**config.mk**
```make
export PLATFORM = asap7
export DESIGN_NAME = hex_disp_sched
export DESIGN_NICKNAME = d
export VERILOG_FILES = /design/src/rtl/hex_disp_sched.sv
export SDC_FILE = /design/constraint.sdc
export NUM_CORES = 1
export LEC_CHECK = 0
export ABC_AREA = 1
export CORE_MARGIN = 1.2
export CORE_UTILIZATION = 60
export CORNER = BC
export DETAILED_ROUTE_END_ITERATION = 8
export DONT_BUFFER_PORTS = 1
export PLACE_DENSITY = 0.75
export SLEW_MARGIN = 10
export SYNTH_ARGS = -nofsm -noshare
export SYNTH_HDL_FRONTEND = slang
export SYNTH_SLANG_ARGS = --single-unit
```
**constraint.sdc**
```tcl
# times in ps, capacitances in fF
create_clock -name CLOCK_50 -period 200 [get_ports CLOCK_50]
set_input_delay 20 -clock CLOCK_50 [delete_from_list [all_inputs] [get_ports CLOCK_50]]
set_output_delay 20 -clock CLOCK_50 [all_outputs]
set_load 1 [all_outputs]
```
**src/rtl/hex_disp_sched.sv**
```systemverilog
// Seven-segment display scheduler: three strobed 7-bit sources share one
// round-robin arbitrated double-dabble converter feeding per-digit registers.
module hex_disp_sched (
    input  logic       CLOCK_50,
    input  logic       KEY0,
    input  logic [6:0] seq_num,
    input  logic       seq_upd,
    input  logic [6:0] freq_num,
    input  logic       freq_upd,
    input  logic [6:0] rom_addr,
    input  logic       rom_upd,
    output logic       busy,
    output logic [0:6] HEX0,
    output logic [0:6] HEX1,
    output logic [0:6] HEX2,
    output logic [0:6] HEX3,
    output logic [0:6] HEX4,
    output logic [0:6] HEX5,
    output logic [0:6] HEX6
);

    typedef enum logic [1:0] {S_IDLE, S_SHIFT, S_WRITE} state_t;

    localparam logic [1:0] SRC_SEQ  = 2'd0;
    localparam logic [1:0] SRC_FREQ = 2'd1;
    localparam logic [1:0] SRC_ROM  = 2'd2;
    localparam logic [0:6] SEG_BLANK = 7'b1111111;

    state_t      r_state;
    state_t      w_next_state;

    logic [6:0]  r_sh_seq;
    logic [6:0]  r_sh_freq;
    logic [6:0]  r_sh_rom;
    logic [2:0]  r_pend;
    logic [1:0]  r_last_grant;
    logic [1:0]  r_grant;
    logic [6:0]  r_bin;
    logic [11:0] r_bcd;
    logic [2:0]  r_cnt;

    logic [3:0]  r_seq_hund;
    logic [3:0]  r_seq_tens;
    logic [3:0]  r_seq_ones;
    logic [3:0]  r_freq_ones;
    logic [3:0]  r_rom_hund;
    logic [3:0]  r_rom_tens;
    logic [3:0]  r_rom_ones;

    logic [2:0]  w_upd;
    logic        w_any;
    logic [1:0]  w_winner;
    logic [6:0]  w_win_val;
    logic [2:0]  w_clr;
    logic        w_grant_en;
    logic        w_shift_en;
    logic        w_write_en;
    logic [11:0] w_bcd_adj;

    function automatic logic [3:0] add3(input logic [3:0] n);
        return (n >= 4'd5) ? n + 4'd3 : n;
    endfunction

    function automatic logic [0:6] seg7(input logic [3:0] d);
        case (d)
            4'd0:    return 7'b0000001;
            4'd1:    return 7'b1001111;
            4'd2:    return 7'b0010010;
            4'd3:    return 7'b0000110;
            4'd4:    return 7'b1001100;
            4'd5:    return 7'b0100100;
            4'd6:    return 7'b0100000;
            4'd7:    return 7'b0001111;
            4'd8:    return 7'b0000000;
            4'd9:    return 7'b0000100;
            default: return SEG_BLANK;
        endcase
    endfunction

    assign w_upd = {rom_upd, freq_upd, seq_upd};

    // Round-robin: search starts one past the last granted source.
    always_comb begin
        // NOTE: every always_comb output gets a default first so no latch is inferred.
        w_winner  = SRC_SEQ;
        w_win_val = r_sh_seq;
        w_any     = |r_pend;
        case (r_last_grant)
            SRC_SEQ:  w_winner = r_pend[1] ? SRC_FREQ : (r_pend[2] ? SRC_ROM : SRC_SEQ);
            SRC_FREQ: w_winner = r_pend[2] ? SRC_ROM : (r_pend[0] ? SRC_SEQ : SRC_FREQ);
            default:  w_winner = r_pend[0] ? SRC_SEQ : (r_pend[1] ? SRC_FREQ : SRC_ROM);
        endcase
        case (w_winner)
            SRC_FREQ: w_win_val = r_sh_freq;
            SRC_ROM:  w_win_val = r_sh_rom;
            default:  w_win_val = r_sh_seq;
        endcase
    end

    always_ff @(posedge CLOCK_50 or negedge KEY0) begin
        if (!KEY0) begin
            r_state <= S_IDLE;
        end else begin
            r_state <= w_next_state;
        end
    end

    always_comb begin
        w_next_state = r_state;
        case (r_state)
            S_IDLE:  if (w_any) w_next_state = S_SHIFT;
            S_SHIFT: if (r_cnt == 3'd6) w_next_state = S_WRITE;
            S_WRITE: w_next_state = S_IDLE;
            default: w_next_state = S_IDLE;
        endcase
    end

    always_comb begin
        w_grant_en = (r_state == S_IDLE) && w_any;
        w_shift_en = (r_state == S_SHIFT);
        w_write_en = (r_state == S_WRITE);
        busy       = (r_state != S_IDLE);
        w_clr      = w_grant_en ? (3'b001 << w_winner) : 3'b000;
    end

    assign w_bcd_adj = {add3(r_bcd[11:8]), add3(r_bcd[7:4]), add3(r_bcd[3:0])};

    // A new strobe beats the grant's clear, so a same-cycle update is never lost.
    always_ff @(posedge CLOCK_50 or negedge KEY0) begin
        if (!KEY0) begin
            r_sh_seq  <= '0;
            r_sh_freq <= '0;
            r_sh_rom  <= '0;
            r_pend    <= '0;
        end else begin
            // NOTE: sequential state uses non-blocking assignments so all registers update together.
            if (seq_upd)  r_sh_seq  <= seq_num;
            if (freq_upd) r_sh_freq <= freq_num;
            if (rom_upd)  r_sh_rom  <= rom_addr;
            r_pend <= w_upd | (r_pend & ~w_clr);
        end
    end

    always_ff @(posedge CLOCK_50 or negedge KEY0) begin
        if (!KEY0) begin
            r_last_grant <= SRC_ROM;
            r_grant      <= SRC_SEQ;
            r_bin        <= '0;
            r_bcd        <= '0;
            r_cnt        <= '0;
        end else if (w_grant_en) begin
            r_last_grant <= w_winner;
            r_grant      <= w_winner;
            r_bin        <= w_win_val;
            r_bcd        <= '0;
            r_cnt        <= '0;
        end else if (w_shift_en) begin
            {r_bcd, r_bin} <= {w_bcd_adj[10:0], r_bin, 1'b0};
            r_cnt          <= r_cnt + 3'd1;
        end
    end

    always_ff @(posedge CLOCK_50 or negedge KEY0) begin
        if (!KEY0) begin
            r_seq_hund  <= '0;
            r_seq_tens  <= '0;
            r_seq_ones  <= '0;
            r_freq_ones <= '0;
            r_rom_hund  <= '0;
            r_rom_tens  <= '0;
            r_rom_ones  <= '0;
        end else if (w_write_en) begin
            case (r_grant)
                SRC_SEQ: begin
                    r_seq_hund <= r_bcd[11:8];
                    r_seq_tens <= r_bcd[7:4];
                    r_seq_ones <= r_bcd[3:0];
                end
                SRC_FREQ: r_freq_ones <= r_bcd[3:0];
                default: begin
                    r_rom_hund <= r_bcd[11:8];
                    r_rom_tens <= r_bcd[7:4];
                    r_rom_ones <= r_bcd[3:0];
                end
            endcase
        end
    end

    // Leading zeros are blanked; the seq hundreds digit only gates HEX1 blanking.
    always_comb begin
        HEX0 = seg7(r_seq_ones);
        HEX1 = (r_seq_tens == 4'd0 && r_seq_hund == 4'd0) ? SEG_BLANK : seg7(r_seq_tens);
        HEX2 = seg7(r_freq_ones);
        HEX3 = seg7(r_rom_ones);
        HEX4 = (r_rom_tens == 4'd0 && r_rom_hund == 4'd0) ? SEG_BLANK : seg7(r_rom_tens);
        HEX5 = (r_rom_hund == 4'd0) ? SEG_BLANK : seg7(r_rom_hund);
        HEX6 = SEG_BLANK;
    end

endmodule

```
==> results of run 1 <==
==> power breakdown <==
group	total (mW)	leakage [nW]	internal (mW)	switching, mW
Sequential	0.878	8.89	0.723	0.156
Clock	0.363	1.12	0.147	0.216
Combinational	1.60	33.7	0.793	0.808
==> area by class of cell <==
cell class              count  area (um2)
flip-flops and latches     79       29.95
well taps                  76       2.216
repair buffers            127       10.37
fillers                   542       24.20
clock buffers              12       1.196
multi-input cells         331       32.46
tie cells                  86       3.762
clock inverters             4      0.3208
inverters                  79       3.572
==> cell families (layout without fill, tap and decap cells) <==
logic type / Yosys count / after routing / synth area share (%)
compound gates: 161 / 161 / 23.53
xor+xnor: 7 / 7 / 1.662
buf+inv: 108 / 222 / 8.398
flops: 79 / 79 / 44.34
other cells: 1 / 86 / 0.06477
simple gates: 163 / 163 / 22.00
==> routing by layer <==
metal,vias to the layer above,wire (um)
M6,0,0
M5,0,37
M2,2785,442
M7,-,0
M1,1968,-
M3,338,733
M4,45,138
==> repair_timing <==
action,4_1_cts,5_1_grt
endpoints found under the hold margin,103,2
setup endpoints to repair,20,30
pin swaps,11,15
setup buffers,27,14
hold buffers,75,2
==> sequential cells by signal, summed over array words and instances (netlist names), 7 cells and up <==
| register | count |
|---|---|
| r_sh_freq | 7 |
| r_bin | 7 |
| r_sh_seq | 7 |
| r_sh_rom | 7 |
| r_bcd | 12 |
==> cells in the mapped netlist, drive strengths merged <==
master	instances
OA21	11
AO22	3
BUF	29
INV	79
DFFASRHQN	79
XOR2	7
TIEHI	1
AOI21	15
AND3	9
NAND2	47
OA211	2
AND4	2
OR2	5
OAI21	19
OR3	1
AO32	10
AND2	14
NAND3	5
AO221	3
NOR2	78
OR4	2
AO21	98
==> worst max-delay path, stage by stage (launching register included) <==
cell and delay, ps:
DFFASRHQNx1 50, AND2x4 19, AND3x4 23, NAND2x2 9
OA21x2 22, OAI21x1 11
==> how the worst max path moves through the flow <==
stage          depth (start not counted)             to  slack, ps
2_1_floorplan                          6  r_seq_hund[3]         16
3_3_place_gp                           5       r_bin[0]         11
3_5_place_dp                           6       r_bin[5]          8
4_1_cts                                5        HEX4[3]         -4
5_1_grt                                5        HEX4[1]        -13
6_report                               5        HEX4[1]         -5
==> layout by cell type (no fill, tap or decap), types with 11 or more instances in the layout <==
cell,instances
AO21x1,98
OAI21x1,19
OA21x2,11
AOI21x1,15
BUFx3,47
INVx1,72
TIEHIx1,86
DFFASRHQNx1,79
NOR2x1,75
NAND2x1,45
BUFx2,85
==> metrics.txt, run 1 <==
Max H-tree Level 3; Die X 13.01 um; Slew HR 32.22%; grt M4 use 3.170%; Post-Syn Area 67.54 um2; Worst Clk Skew 5.019 ps; startpoint types flop; Final ANT Viol Nets 0; number of synthesized register bits 79; DRT Pass-1 Iters 4; first-pass GRT wire length 2151 um; Worst-Skew Late Latency 49 ps; Crit Reg-Reg Endpoint r_bin[5]; I/O Buffers 0; share of the synthesized area in the top cell type 44.34%; CP Max Fanout 4; Placed Instance Area 72.10 um2; Finished Cell Area 83.84 um2; layout cell share with drive strength beyond 1 27.30%; placed cell count 660; Root Driver BUFx2; failing checks setup timing; fin cells 794; Pins Over Slew Limit 0; max-cap violations 0; R2R cell count 7; leakage power 43.68 nW; clock sink total 79; routability cong. 0.5445; Final Power 2.842 mW; Hold Crit Class in2reg; busiest layer in global routing M3; CP endpoint kind output port; status finished with violations; Vias 5136; pre-CTS WS 7.915 ps; Tot GR Track Use 9.694%; vias in the first global route 4639; Max IR drop VDD 16.74 mV; Worst Min Path Start freq_num[6]; Finish-stage setup viols 6; area grow syn2layout 24.14%; vias per cell 6.469; Ys Warns 1; Critical path origin r_rom_hund[0]; post-synthesis sequential area ratio 44.34%; WL/cell 1.702 um; IO Pins 76; Longest Clk Path Bufs 2; WHS 3.296 ps; Global Route M3 Usage 21.37%; Peak Freq 4888 MHz; kind of critical path reg2out; Cell Rows 38; NumNets Final 739; final core utilization 77.60%; diode count 0; initial drt markers 131; WP data required 180 ps; reg2reg start r_pend[2]; worst slew pin tran 216.9 ps; post-route setup slack -4.584 ps; Post-Syn Area per Cell 0.1301 um2; largest cells by area after synthesis DFFASRHQNx1, AO21x1, NOR2x1; hold violation count in the final report 0; register clock-pin slew on the reported worst setup and hold paths 31 ps; Die H 13.01 um; Die Area 169.2 um2; core area 108.0 um2; drt drc 0; number of buffers created by CTS 9; hold depth 4; largest net degree at the start of global routing 79; Final Critical Period 204.6 ps; Cell Pwr Density 33900 nW/um2; worst path arrival time 185 ps; Detailed Place HPWL 863.7 um; CTS tree done; final wirelength 1351 um; setup tns final -12.60 ps; Initial Util 62.51%; Reg2Reg Setup Slack 7 ps; RSZ-0062 raised after global routing yes; gr ovfl total 0; fin crit share 102.3%; Yosys top cell by area DFFASRHQNx1; hold endpoint r_sh_freq[6]; cell count after synthesis 519; post-synthesis cell type count 27; M2 usage 20.01%
Power figures use the tool's default switching activity.
==> run 2, diff against run 1 <==
--- a/config.mk
+++ b/config.mk
@@ -7,11 +7,11 @@
 export LEC_CHECK = 0
 export ABC_AREA = 1
 export CORE_MARGIN = 1.2
-export CORE_UTILIZATION = 60
+export CORE_UTILIZATION = 50
 export CORNER = BC
 export DETAILED_ROUTE_END_ITERATION = 8
 export DONT_BUFFER_PORTS = 1
-export PLACE_DENSITY = 0.75
+export PLACE_DENSITY = 0.65
 export SLEW_MARGIN = 10
 export SYNTH_ARGS = -nofsm -noshare
 export SYNTH_HDL_FRONTEND = slang
==> metrics.txt, run 2 (synthesis results as in run 1) <==
IO Pins 76 (unchanged); startpoint types flop (unchanged); most common cell after layout, fill and taps aside AO21x1 (unchanged); first-pass GRT wire length 2136 um (was 2151 um); Max IR drop VDD 9.890 mV (was 16.74 mV); Cell Pwr Density 34570 nW/um2 (was 33900 nW/um2); max-cap violations 0 (unchanged); most frequent cells in the layout AO21x1, TIEHIx1, DFFASRHQNx1 (was AO21x1, TIEHIx1, BUFx2); max FFs per register 12 (unchanged); diode count 0 (unchanged); slowest stage cell on the critical path DFFASRHQNx1 (unchanged); Final Critical Period 199.6 ps (was 204.6 ps); Slew HR 60.49% (was 32.22%); Largest Register r_bcd (unchanged); Pins Over Slew Limit 0 (unchanged); final core utilization 64.11% (was 77.60%); clock sink total 79 (unchanged); CTS tree done (unchanged); Longest Clk Path Bufs 2 (unchanged); vias per cell 6.261 (was 6.469); WHS 5.682 ps (was 3.296 ps); initial drt markers 123 (was 131); largest net degree at the start of global routing 78 (was 79); Root Driver BUFx4 (was BUFx2); Finish-stage setup viols 0 (was 6); Sequential cell area 29.95 um2 (unchanged); Final ANT Viol Nets 0 (unchanged); critical path, cell by cell AND3x4 -> NAND2x2 -> OA21x2 -> OAI21x1 (was AND2x4 -> AND3x4 -> NAND2x2 -> OA21x2 -> OAI21x1); DRT Pass-1 Iters 4 (unchanged); status finished, final reports clean (was finished with violations); Tot GR Track Use 8.288% (was 9.694%); Max H-tree Level 3 (unchanged); final wirelength 1292 um (was 1351 um); CP Max Fanout 5 (was 4); gr ovfl total 0 (unchanged); Die Area 196.6 um2 (was 169.2 um2); drt drc 0 (unchanged); Worst-Skew Late Latency 48 ps (was 49 ps); Peak Freq 5009 MHz (was 4888 MHz); hold violation count in the final report 0 (unchanged); WP data required 180 ps (about the same); I/O Buffers 0 (unchanged); Fillers 709 (was 542); WL/cell 1.623 um (was 1.702 um); area grow syn2layout 24.39% (was 24.14%); Hold Crit Class in2reg (unchanged); core area 131.0 um2 (was 108.0 um2); leakage power 43.52 nW (was 43.68 nW); worst path arrival time 180 ps (was 185 ps); routability cong. 0.5494 (was 0.5445); layout cell share with drive strength beyond 1 26.12% (was 27.30%); NumNets Final 733 (was 739); Detailed Place HPWL 871 um (was 863.7 um); fin crit share 99.81% (was 102.3%); worst slew pin tran 126.4 ps (was 216.9 ps); Die H 14.02 um (was 13.01 um); hold depth 4 (unchanged); Crit path depth 4 (was 5); family with the most delay on the worst path flip-flops (was simple AND/OR/NAND/NOR gates); Die X 14.02 um (was 13.01 um); CP endpoint kind output port (unchanged); area of the multi-input gates 32.40 um2 (was 32.46 um2); R2R cell count 5 (was 7); setup tns final 0 ps (was -12.60 ps); kind of critical path reg2out (unchanged); vias in the first global route 4674 (was 4639); RSZ-0062 raised after global routing yes (unchanged); register clock-pin slew on the reported worst setup and hold paths 18 ps (was 31 ps); Cell Rows 42 (was 38); Final Power 2.904 mW (was 2.842 mW); Initial Util 51.54% (was 62.51%); Vias 4984 (was 5136); number of buffers created by CTS 9 (unchanged); Worst Clk Skew 3.126 ps (was 5.019 ps); Buf/Inv on CP 0 (unchanged); CP peak stage delay 58 ps (was 50 ps)
run 2: final timing paths:
check	startpoint	to	slack [ps]
setup / recovery	r_rom_tens[2]	HEX4[1]	0.4
setup reg to reg	r_state[1]	r_bin[0]	8
hold / removal	freq_num[6]	r_sh_freq[6]	6
hold reg to reg	r_bin[5]	r_bin[6]	49
max in group asynchronous	KEY0	r_bin[3]	118
min in group asynchronous	KEY0	r_rom_hund[3]	13
run 2: area by class of cell:
class                           count  area share (%)
Sequential cell                    79           35.65
Clock inverter                      3          0.2950
Tap cell                           84           2.916
Multi-Input combinational cell    331           38.56
Inverter                           79           4.165
Clock buffer                       13           2.135
Timing Repair Buffer              121           11.80
Tie cell                           86           4.478
run 2: tightest hold or removal path: cells and delay by family:
family	cells	cell delay [ps]
AO/OA/AOI/OAI	1	13
buffers and inverters	3	34
run 2: repair_timing:
item	in CTS	in global routing
hold endpoints to repair	103	0
pin swaps	4	7
setup buffers	24	11
endpoints found under the setup margin	19	16
hold buffers	76	0
run 2: metrics by stage:
step,setup WS [ps],area [um2],std cells
floorplan,15.84,71.25,604
global placement,16.14,72.59,669
detailed placement,13.35,72.59,669
CTS,-1.290,82.71,785
global route,-6.606,84.01,796
finish,0.3776,84.01,796
run 2: per-layer routing:
| metal | track usage [%] | vias up | wire length [um] |
|---|---|---|---|
| M3 | 17.16 | 275 | 654 |
| M6 | 0 | 0 | 0 |
| M2 | 17.89 | 2703 | 476 |
| M5 | 2.835 | 0 | 47 |
| M1 | - | 1956 | - |
| M7 | 0 | - | 0 |
| M4 | 2.652 | 50 | 113 |
run 2: report_power, final:
group          switching (mW)  internal (mW)  leakage [nW]
clock network           0.211          0.239          1.70
registers               0.159          0.724          8.89
logic                   0.790          0.781          32.9
==> run 3, diff against run 2 <==
--- a/config.mk
+++ b/config.mk
@@ -11,6 +11,7 @@
 export CORNER = BC
 export DETAILED_ROUTE_END_ITERATION = 8
 export DONT_BUFFER_PORTS = 1
+export HOLD_SLACK_MARGIN = 8.0
 export PLACE_DENSITY = 0.65
 export SLEW_MARGIN = 10
 export SYNTH_ARGS = -nofsm -noshare
==> metrics.txt, run 3 (synthesis results as in run 1) <==
register clock-pin slew on the reported worst setup and hold paths 18 ps (about the same); Tot GR Track Use 8.508% (was 8.288%); Worst-Skew Late Latency 48 ps (about the same); vias per cell 6.256 (was 6.261); Die X 14.02 um (unchanged); WP data required 180 ps (about the same); Reg2Reg Setup Slack 6 ps (was 8 ps); kind of critical path reg2out (unchanged); status finished with violations (was finished, final reports clean); CP Max Fanout 5 (unchanged); Die H 14.02 um (unchanged); fin crit share 100.0% (was 99.81%); Cell Rows 42 (unchanged); final wirelength 1336 um (was 1292 um); most common cell after layout, fill and taps aside AO21x1 (unchanged); CTS tree done (unchanged); Detailed Place HPWL 871 um (unchanged); layout cell share with drive strength beyond 1 28.38% (was 26.12%); DR WL M4 114 um (was 113 um); RSZ-0062 raised after global routing yes (unchanged); Peak Freq 4999 MHz (was 5009 MHz); Root Driver BUFx4 (unchanged); Fillers 692 (was 709); Largest Register r_bcd (unchanged); most frequent cells in the layout AO21x1, BUFx2, TIEHIx1 (was AO21x1, TIEHIx1, DFFASRHQNx1); Vias 5111 (was 4984); Final Critical Period 200.1 ps (was 199.6 ps); vias in the first global route 4767 (was 4674); max-cap violations 0 (unchanged); IO Pins 76 (unchanged); routability cong. 0.5494 (unchanged); CP endpoint kind output port (unchanged); Cell Pwr Density 34090 nW/um2 (was 34570 nW/um2); Finish-stage setup viols 1 (was 0); leakage power 44.51 nW (was 43.52 nW); Slew HR 60.25% (was 60.49%); M3 routed WL 692 um (was 654 um); WL/cell 1.635 um (was 1.623 um); area grow syn2layout 26.68% (was 24.39%); worst slew pin tran 127.2 ps (was 126.4 ps); worst path arrival time 180 ps (about the same); post-route setup slack -0.05744 ps (was 0.3776 ps); DRT Pass-1 Iters 4 (unchanged); diode count 0 (unchanged); drt drc 0 (unchanged); placed cell count 669 (unchanged); number of buffers created by CTS 9 (unchanged); Hold Crit Class in2reg (unchanged); core area 131.0 um2 (unchanged); Max H-tree Level 3 (unchanged); startpoint types flop (unchanged); gr ovfl total 0 (unchanged); Initial Util 51.54% (unchanged); Final ANT Viol Nets 0 (unchanged); setup tns final -0.05744 ps (was 0 ps); max FFs per register 12 (unchanged); I/O Buffers 0 (unchanged); initial drt markers 111 (was 123); Die Area 196.6 um2 (unchanged); Max IR drop VDD 9.987 mV (was 9.890 mV); Pins Over Slew Limit 0 (unchanged); first-pass GRT wire length 2183 um (was 2136 um); failing checks setup timing; clock sink total 79 (unchanged); M2 wire length 475 um (was 476 um); hold violation count in the final report 0 (unchanged); largest net degree at the start of global routing 79 (was 78); Worst Clk Skew 2.860 ps (was 3.126 ps); NumNets Final 754 (was 733); fin cells 817 (was 796); Longest Clk Path Bufs 2 (unchanged)
[run 3: through the flow]
stage | power (mW) | utilization [%] | setup slack (ps) | hold WS, ps | cell area [um2]
after global routing | 3.029 | 65.29 | -6.542 | 8.619 | 85.56
after detailed placement | 2.215 | 55.40 | 13.35 | 10.86 | 72.59
final | 2.917 | 65.29 | -0.05744 | 10.51 | 85.56
after floorplan | 2.094 | - | 15.84 | -5.792 | 71.25
after global placement | 2.199 | 55.40 | 16.14 | 9.968 | 72.59
after CTS | 2.846 | 64.29 | -1.290 | 8.450 | 84.24
[run 3: final timing paths]
kind | end | cells after the start | from
hold reg to reg | r_seq_hund[0] | 2 | r_seq_hund[0]
hold / removal | r_pend[1] | 3 | freq_upd
min in group asynchronous | r_last_grant[1] | 5 | KEY0
setup reg to reg | r_bin[3] | 6 | r_state[1]
setup / recovery | HEX4[1] | 4 | r_rom_tens[2]
max in group asynchronous | r_bcd[10] | 5 | KEY0
[run 3: layer usage]
layer  vias to the layer above  GRT usage (%)  part of all wire, %
M5                           0          3.068                  4.0
M3                         281          17.94                   52
M6                           0              0                    0
M7                           -              0                    0
M2                        2778          17.97                   36
M4                          54          2.571                  8.5
M1                        1998              -                    -
[run 3: layout make-up]
cell class	instances	area, um2	area share (%)
multi-input cells	331	32.40	37.87
flip-flops and latches	79	29.95	35.00
repair buffers	142	11.45	13.38
tie cells	86	3.762	4.397
inverters	79	3.514	4.107
well taps	84	2.449	2.863
clock buffers	13	1.793	2.096
clock inverters	3	0.2479	0.2897
[run 3: what timing repair did]
| action | in CTS | in global routing |
|---|---|---|
| setup endpoints to repair | 19 | 16 |
| hold buffers | 97 | 0 |
| pin swaps | 4 | 7 |
| hold endpoints to repair | 103 | 0 |
| setup buffers | 24 | 11 |
[run 3: power by group]
group,switching [mW],internal (mW),total (mW),leakage [nW]
registers,0.159,0.724,0.883,8.89
logic,0.796,0.788,1.58,33.9
clock network,0.212,0.239,0.451,1.70
[run 3: worst max-delay path, cell delays in order, from the launching register on]
cell and delay, ps:
DFFASRHQNx1 58, AND3x4 32, NAND2x2 9, OA21x2 22, OAI21x1 10
